===== src/rtl/placement_pkg.sv =====
// Shared definitions for the placement checker: FSM encoding, error codes
// and sentinel values used by the memories.
package placement_pkg;

  typedef enum logic [3:0] {
    IDLE,
    EDGE,
    POSA,
    POSB,
    GRIDA,
    GRIDB,
    ACCUM,
    FIN,
    WAIT
  } state_e;

  localparam logic [1:0] ERR_OK       = 2'd0;
  localparam logic [1:0] ERR_UNPLACED = 2'd1;
  localparam logic [1:0] ERR_RANGE    = 2'd2;
  localparam logic [1:0] ERR_GRID     = 2'd3;

  localparam int EMPTY_CELL  = -1;
  localparam int UNPLACED_X  = -1;

  function automatic logic signed [31:0] abs32(input logic signed [31:0] v);
    return (v < 0) ? -v : v;
  endfunction

endpackage


===== src/rtl/placement_dist.sv =====
// Combinational Manhattan distance terms for one edge: the plain wirelength
// term and the term for a fabric whose links span two PEs per hop.
module placement_dist
  import placement_pkg::*;
#(
  parameter int coord_width = 5
) (
  input  logic signed [coord_width-1:0] ax_i,
  input  logic signed [coord_width-1:0] ay_i,
  input  logic signed [coord_width-1:0] bx_i,
  input  logic signed [coord_width-1:0] by_i,
  output logic signed [31:0]            cost_term_o,
  output logic signed [31:0]            hop_term_o
);

  logic signed [31:0] axExt, ayExt, bxExt, byExt;
  logic signed [31:0] absDx, absDy;

  assign axExt = {{(32-coord_width){ax_i[coord_width-1]}}, ax_i};
  assign ayExt = {{(32-coord_width){ay_i[coord_width-1]}}, ay_i};
  assign bxExt = {{(32-coord_width){bx_i[coord_width-1]}}, bx_i};
  assign byExt = {{(32-coord_width){by_i[coord_width-1]}}, by_i};

  assign absDx = abs32(axExt - bxExt);
  assign absDy = abs32(ayExt - byExt);

  // Both distances are non-negative, so (d+1)>>>1 is ceil(d/2).
  assign cost_term_o = absDx + absDy - 32'sd1;
  assign hop_term_o  = ((absDx + 32'sd1) >>> 1) + ((absDy + 32'sd1) >>> 1) - 32'sd1;

endmodule


===== config.mk =====
export PLATFORM = asap7
export DESIGN_NAME = placement_dist
export DESIGN_NICKNAME = d
export VERILOG_FILES = /design/src/rtl/placement_pkg.sv /design/src/rtl/placement_dist.sv
export SDC_FILE = /design/constraint.sdc
export NUM_CORES = 1
export LEC_CHECK = 0
export ABC_AREA = 1
export BUFFER_PORTS_ARGS = -buffer_cell BUFx4_ASAP7_75t_R
export CORE_MARGIN = 1
export CORE_UTILIZATION = 56
export CORNER = BC
export DETAILED_ROUTE_END_ITERATION = 8
export PLACE_DENSITY = 0.95
export SETUP_SLACK_MARGIN = 2.0
export SYNTH_ARGS = -nofsm -noshare
export SYNTH_HDL_FRONTEND = slang
export SYNTH_SLANG_ARGS = --single-unit

===== constraint.sdc =====
# times in ps, capacitances in fF
create_clock -name vclk -period 1590
set_clock_uncertainty 20 [all_clocks]
set_input_delay 318 -clock vclk [all_inputs]
set_output_delay 318 -clock vclk [all_outputs]
set_load 1 [all_outputs]

==> results by group, run 1 <==
STA
  • Worst-margin pin slew: between 200 and 250 ps
  • Post-route setup slack: ~450 ps
  • Fin. Hold Viols: 0
  • Max Fclk: roughly 0.87 GHz
  • Max Slew Vio Count: 0
  • Final setup viols: 0
  • Period utilization: 0.7188
  • Max_slew headroom: 0.3572
  • Setup TNS: 0 ps
  • RSZ-0062 raised after global routing: false
  • Tmin final: between 1000 and 1500 ps

GRT
  • First-pass GRT wire length: 779 um
  • GR Util All Layers: 0.07391
  • GRT overflow: 0
  • Vias in the first global route: roughly 1900
  • Pin count of the biggest net entering global routing: 54

Synthesis
  • Synthesis Warnings: 1
  • Sequential fraction of the synthesis area: 0
  • Adder-cell share of the synthesized area: 0.07880
  • Post-Synthesis Cells: 245
  • Post-synthesis compound-gate area fraction: 0.1961
  • Post-synth net total: 273
  • Largest family of logic cells by synthesized area: simple AND/OR/NAND/NOR gates
  • Post-synthesis xor/xnor area fraction: 0.2455
  • Simple-gate portion of the synthesized area: 0.2738
  • Avg Inst Size Synth: roughly 0.10 um^2
  • Library cells used by synthesis: 27
  • Synthesized area: 25.72 um^2

Power
  • Worst vdd ir: roughly 0.00086 V
  • Pwr Total: ~150 uW
  • Power Dens Cells: roughly 4700 nW/um^2
  • Leak: 23.03 nW

Die
  • Die Height: 8.776 um
  • Num rows: 24
  • Initial core utilization: 0.5880
  • Die area: 77.02 um^2
  • Core Region: approximately 44 um^2
  • Number of I/O pins: 84
  • Die W: 8.776 um

Layout
  • Commonest non-fill, non-tap cell in the layout: BUFx4
  • Clock buffer count: 0
  • Fin area: roughly 32 um^2
  • Layout Cells excl Fill: 324
  • Sequential cells: 0
  • Antenna diodes: 0
  • Most frequent cells in the layout: BUFx4, NAND2x1, INVx1
  • Fillers: about 230
  • Syn-to-layout area delta: 23.70%
  • Proportion of layout cells with a drive suffix above 1: 0.5181
  • FF+latch area: 0 um^2
  • Final net count: between 300 and 400

Route
  • M3 routed WL: 222 um
  • Post-DRT Antenna Nets: 0
  • DRT Pass-1 Iters: 2
  • Residual DRC: 0
  • WL M4: 55 um
  • WL/cell: around 1.4 um
  • Vias per cell: roughly 5.5
  • WL M2: approximately 170 um
  • Via count: between 1500 and 2000
  • WL final: around 460 um
  • Initial detailed-routing violation count: 34

Placement
  • Placed Instances: 324
  • Dpl cell area: ~32 um^2
  • Gp weighted congestion: between 0.5 and 0.6
  • PortBufs: between 80 and 90
  • Detailed placement HPWL: approximately 440 um
  • Worst slack, placed: about 450 ps

Clock network
  • Post-CTS Setup Inserts: 0
  • Hold Buf Count CTS: 0
  • Post-CTS sizing: 0

Critical path
  • CP max stage cell: NOR2x1
  • Setup Crit Path Kind: in2out
  • Cell Chain, Critical Path: BUFx4 -> INVx1 -> NAND2x1 -> FAx1 -> OA21x2 -> FAx1 -> INVx2 -> NAND2x1 -> NOR2x1 -> NOR2x1 -> AND2x2 -> OA21x2 -> INVx1 -> MAJx2 -> MAJx2 -> FAx1 -> NOR2x1 -> BUFx4
  • Crit start category: input pin
  • Worst setup path startpoint: ax_i[0]
  • CP top delay family: simple AND/OR/NAND/NOR gates
  • Crit path to: cost_term_o[10]
  • Nature of the critical path endpoint: output pin
  • CP Max Fanout: 53
  • CP arrival: about 800 ps
  • Critical Path RT: about 1300 ps
  • Critical path's largest stage delay: around 90 ps
  • Critical path depth: 18
  • WP buf/inv: 5

Job
  • Maxcap violations: 0

Run status
  • Run status: finished, final reports clean

Worst hold path
  • HP Class: in2out
==> worst min path at each step <==
stage            start              to  slack (ps)  depth (start not counted)
2_1_floorplan  ay_i[0]  cost_term_o[0]         647                          2
3_3_place_gp   by_i[0]  cost_term_o[0]         684                          4
3_5_place_dp   by_i[0]  cost_term_o[0]         685                          4
4_1_cts        by_i[0]  cost_term_o[0]         685                          4
5_1_grt        by_i[0]  cost_term_o[0]         686                          4
6_report       by_i[0]  cost_term_o[0]         684                          4
==> metrics by stage <==
step,utilization,hold WS (ps)
2_1_floorplan,-,647.3
3_3_place_gp,0.7273,684.4
3_5_place_dp,0.7273,685.0
4_1_cts,0.7273,684.9
5_1_grt,0.7273,686.5
6_report,0.7273,684.5
==> routing by layer <==
metal  vias up  share of wire  track usage
M6           0              0            0
M2         916           0.37       0.1565
M1         749              -            -
M5           0          0.024     0.007856
M3         112           0.48       0.1661
M4          18           0.12      0.02145
M7           -              0            0
==> kinds of logic after synthesis <==
logic type / count (synthesis)
AND/OR/NAND/NOR: 68
adder cells (fa/ha/maj): 11
buffers and inverters: 83
AO/OA/AOI/OAI: 44
XOR/XNOR: 39
==> report_power, final <==
| group | leakage (nW) | internal, mW | switching [mW] |
|---|---|---|---|
| Combinational | 23.0 | 0.0885 | 0.0615 |
| Clock | 0 | 0 | 0 |
| Sequential | 0 | 0 | 0 |
==> cell type report <==
class	instances	area (um^2)	area share
well taps	48	1.400	0.04400
repair buffers	84	8.573	0.2695
multi-input cells	162	20.43	0.6421
inverters	30	1.414	0.04445
==> Yosys cell counts <==
cell type	count	area [um^2]
OAI21x1	18	2.100
NAND2x1	26	2.274
MAJx2	3	0.3937
NOR3x1	1	0.1604
NAND3x2	1	0.2916
AO21x1	3	0.2624
AO22x1	1	0.1312
BUFx2	52	3.791
FAx1	8	1.633
XOR2x2	24	3.849
NOR2x2	1	0.1458
INVx2	4	0.2333
OA22x2	1	0.1458
AOI21x1	18	2.100
BUFx3	1	0.08748
NOR2x1	22	1.925
AND2x2	7	0.6124
XOR2x1	2	0.3499
AND3x1	1	0.08748
XNOR2x1	2	0.3499
NAND3x1	6	0.9623
NOR3x2	1	0.2916
XNOR2x2	11	1.764
INVx4	1	0.08748
INVx1	25	1.094
NAND2x2	2	0.2916
OA21x2	3	0.3062
==> tightest hold or removal path: cells and delay by family <==
family,cells,cell delay [ps]
buf+inv,2,33
xor+xnor,2,35
No activity file was read; power rests on OpenSTA's default activity.
==> run 2: changes to the inputs <==
--- a/config.mk
+++ b/config.mk
@@ -5,13 +5,13 @@
 export SDC_FILE = /design/constraint.sdc
 export NUM_CORES = 1
 export LEC_CHECK = 0
-export ABC_AREA = 1
+export ABC_AREA = 0
 export BUFFER_PORTS_ARGS = -buffer_cell BUFx4_ASAP7_75t_R
 export CORE_MARGIN = 1
-export CORE_UTILIZATION = 56
+export CORE_UTILIZATION = 45
 export CORNER = BC
 export DETAILED_ROUTE_END_ITERATION = 8
-export PLACE_DENSITY = 0.95
+export PLACE_DENSITY = 0.85
 export SETUP_SLACK_MARGIN = 2.0
 export SYNTH_ARGS = -nofsm -noshare
 export SYNTH_HDL_FRONTEND = slang
==> constraint.sdc (replaced) <==
# times in ps, capacitances in fF
create_clock -name vclk -period 978
set_clock_uncertainty 20 [all_clocks]
set_input_delay 195.6 -clock vclk [all_inputs]
set_output_delay 195.6 -clock vclk [all_outputs]
set_load 1 [all_outputs]
==> results by group, run 2 <==
Synthesis
  • Post-synth net total: 231 (-15%)
  • Top-area cell type share of the netlist area: 0.1792 (+0.02952)
  • Commonest cells post-synth: BUFx2, INVx1, XNOR2x2
  • Avg Inst Size Synth: 0.1062 um^2 (+1.2%)
  • Area leader, netlist: BUFx2
  • Most common cell in the netlist: BUFx2
  • Library cells used by synthesis: 35 (+30%)
  • Top cells by area, synth: BUFx2, XNOR2x2, XOR2x2, FAx1, INVx1
  • Synthesized area: 21.56 um^2 (-16%)
  • Post-Synthesis Cells: 203 (-17%)
  • Sequential fraction of the synthesis area: 0 (unchanged)
  • Synthesis Warnings: 1 (unchanged)

Placement
  • PortBufs: 84 (unchanged)
  • Detailed placement HPWL: 350.1 um (-21%)
  • Placed Instances: 285 (-12%)
  • Gp weighted congestion: 0.4928 (-2.1%)

Route
  • WL/cell: 1.319 um (-6.7%)
  • Via count: 1564 (-13%)
  • Vias per cell: 5.488 (-0.95%)
  • Initial detailed-routing violation count: 20 (-41%)
  • Post-DRT Antenna Nets: 0 (unchanged)
  • Residual DRC: 0 (unchanged)
  • WL final: 376 um (-18%)
  • DRT Pass-1 Iters: 3 (+1)

STA
  • Max_slew headroom: 0.7120 (+0.3548)
  • Max Fclk: around 1.2 GHz
  • RSZ-0062 raised after global routing: false
  • Period utilization: 0.8525
  • Final setup viols: 0 (unchanged)
  • Worst-margin pin slew: 92.16 ps (-113.5 ps)
  • Max Slew Vio Count: 0 (unchanged)
  • Tmin final: approximately 830 ps
  • Setup TNS: 0 ps (unchanged)
  • Fin. Hold Viols: 0 (unchanged)

Power
  • Sw Pwr: 79.93 uW (+30%)
  • Comb pwr share: 1.000 (about the same)
  • Leak: 21.55 nW (-6.4%)
  • Sequential fraction of design power: 0 (unchanged)
  • Worst vdd ir: 0.001840 V (+110%)
  • Power Dens Cells: 8169 nW/um^2 (+73%)
  • Internal: 147.3 uW (+66%)
  • Pwr Total: 227.2 uW (+51%)
  • Switching share of power: 0.3517 (-0.05830)
  • Clock network power share: 0 (unchanged)

Clock network
  • Post-CTS sizing: 0 (unchanged)
  • Post-CTS Setup Inserts: 0 (unchanged)
  • Hold Buf Count CTS: 0 (unchanged)

GRT
  • Pin count of the biggest net entering global routing: 54 (unchanged)
  • GRT overflow: 0 (unchanged)
  • GR Util All Layers: 0.05425 (-0.01966)
  • Vias in the first global route: 1402 (-25%)
  • First-pass GRT wire length: 598 um (-23%)

Layout
  • Final net count: 265 (-13%)
  • Antenna diodes: 0 (unchanged)
  • Sequential cells: 0 (unchanged)
  • Commonest non-fill, non-tap cell in the layout: BUFx4
  • Fillers: 269 (+17%)
  • Layout Cells excl Fill: 285 (-12%)
  • Syn-to-layout area delta: 29.00%
  • FF+latch area: 0 um^2 (unchanged)
  • Clock buffer count: 0 (unchanged)
  • Most frequent cells in the layout: BUFx4, XNOR2x2, INVx1
  • Proportion of layout cells with a drive suffix above 1: 0.7021 (+0.1840)

Run status
  • Run status: finished, final reports clean

Critical path
  • Nature of the critical path endpoint: output pin
  • Crit start category: input pin
  • Setup Crit Path Kind: in2out
  • Critical Path RT: 762 ps (-490 ps)
  • CP Max Fanout: 53 (unchanged)
  • CP arrival: 618 ps (-187 ps)

Worst hold path
  • HP Class: in2out

Die
  • Die W: 8.922 um (+1.7%)
  • Die Height: 8.922 um (+1.7%)
  • Num rows: 25 (+4.2%)
  • Core Region: 46.29 um^2 (+5.8%)
  • Die area: 79.60 um^2 (+3.4%)
  • Number of I/O pins: 84 (unchanged)
  • Initial core utilization: 0.4658 (-0.1222)

Job
  • Maxcap violations: 0 (unchanged)
-- run 2: through the flow --
stage               setup slack [ps]    util  area [um^2]  hold slack, ps
floorplan                      154.2       -        21.56           408.6
global placement               150.6  0.6009        27.82           442.6
detailed placement             145.7  0.6009        27.82           443.2
CTS                            144.7  0.6009        27.82           443.4
global route                   124.0  0.6009        27.82           445.5
finish                         144.2  0.6009        27.82           442.9
-- run 2: path summary, 6_finish.rpt --
kind	startpoint	endpoint	slack, ps	cells after the start
min	ay_i[0]	cost_term_o[0]	443	4
max	ax_i[0]	cost_term_o[27]	144	19
-- run 2: cell type report --
cell class                      count  area, um^2  area share
Inverter                           25       1.123     0.04036
Multi-Input combinational cell    125       16.58      0.5959
Tap cell                           50       1.458     0.05241
Timing Repair Buffer               85       8.661      0.3113
-- run 2: critical path, cell delays in order --
cell and delay, ps:
BUFx4 16, INVx1 9, NAND2x1 12, FAx1 19, MAJx2 25, MAJx2 21
FAx1 46, INVx1 15, OA21x2 19, OR3x2 28, NAND2x2 14, XOR2x2 25
AO21x1 17, AO21x1 14, AO32x1 26, FAx1 25, NOR2x1 14, BUFx3 39
BUFx4 34
-- run 2: logic make-up (layout without fill, tap and decap cells) --
family,after synthesis,in the layout,share of synthesized area
XOR/XNOR,40,40,0.3009
AO/OA/AOI/OAI,28,28,0.1704
adder cells (fa/ha/maj),14,14,0.1122
buffers and inverters,78,110,0.2312
AND/OR/NAND/NOR,43,43,0.1853
-- run 2: routing by layer --
| metal | share of wire | routed length (um) | track usage |
|---|---|---|---|
| M7 | 0 | 0 | 0 |
| M6 | 0 | 0 | 0 |
| M5 | 0.045 | 17 | 0.01044 |
| M4 | 0.13 | 50 | 0.01731 |
| M3 | 0.42 | 157 | 0.1047 |
| M2 | 0.40 | 150 | 0.1293 |
-- run 2: power groups by stage --
stage / logic (mW) / registers [mW] / clock network (mW)
2_1_floorplan: 0.163 / 0 / 0
3_3_place_gp: 0.228 / 0 / 0
3_5_place_dp: 0.229 / 0 / 0
4_1_cts: 0.230 / 0 / 0
5_1_grt: 0.237 / 0 / 0
6_report: 0.227 / 0 / 0
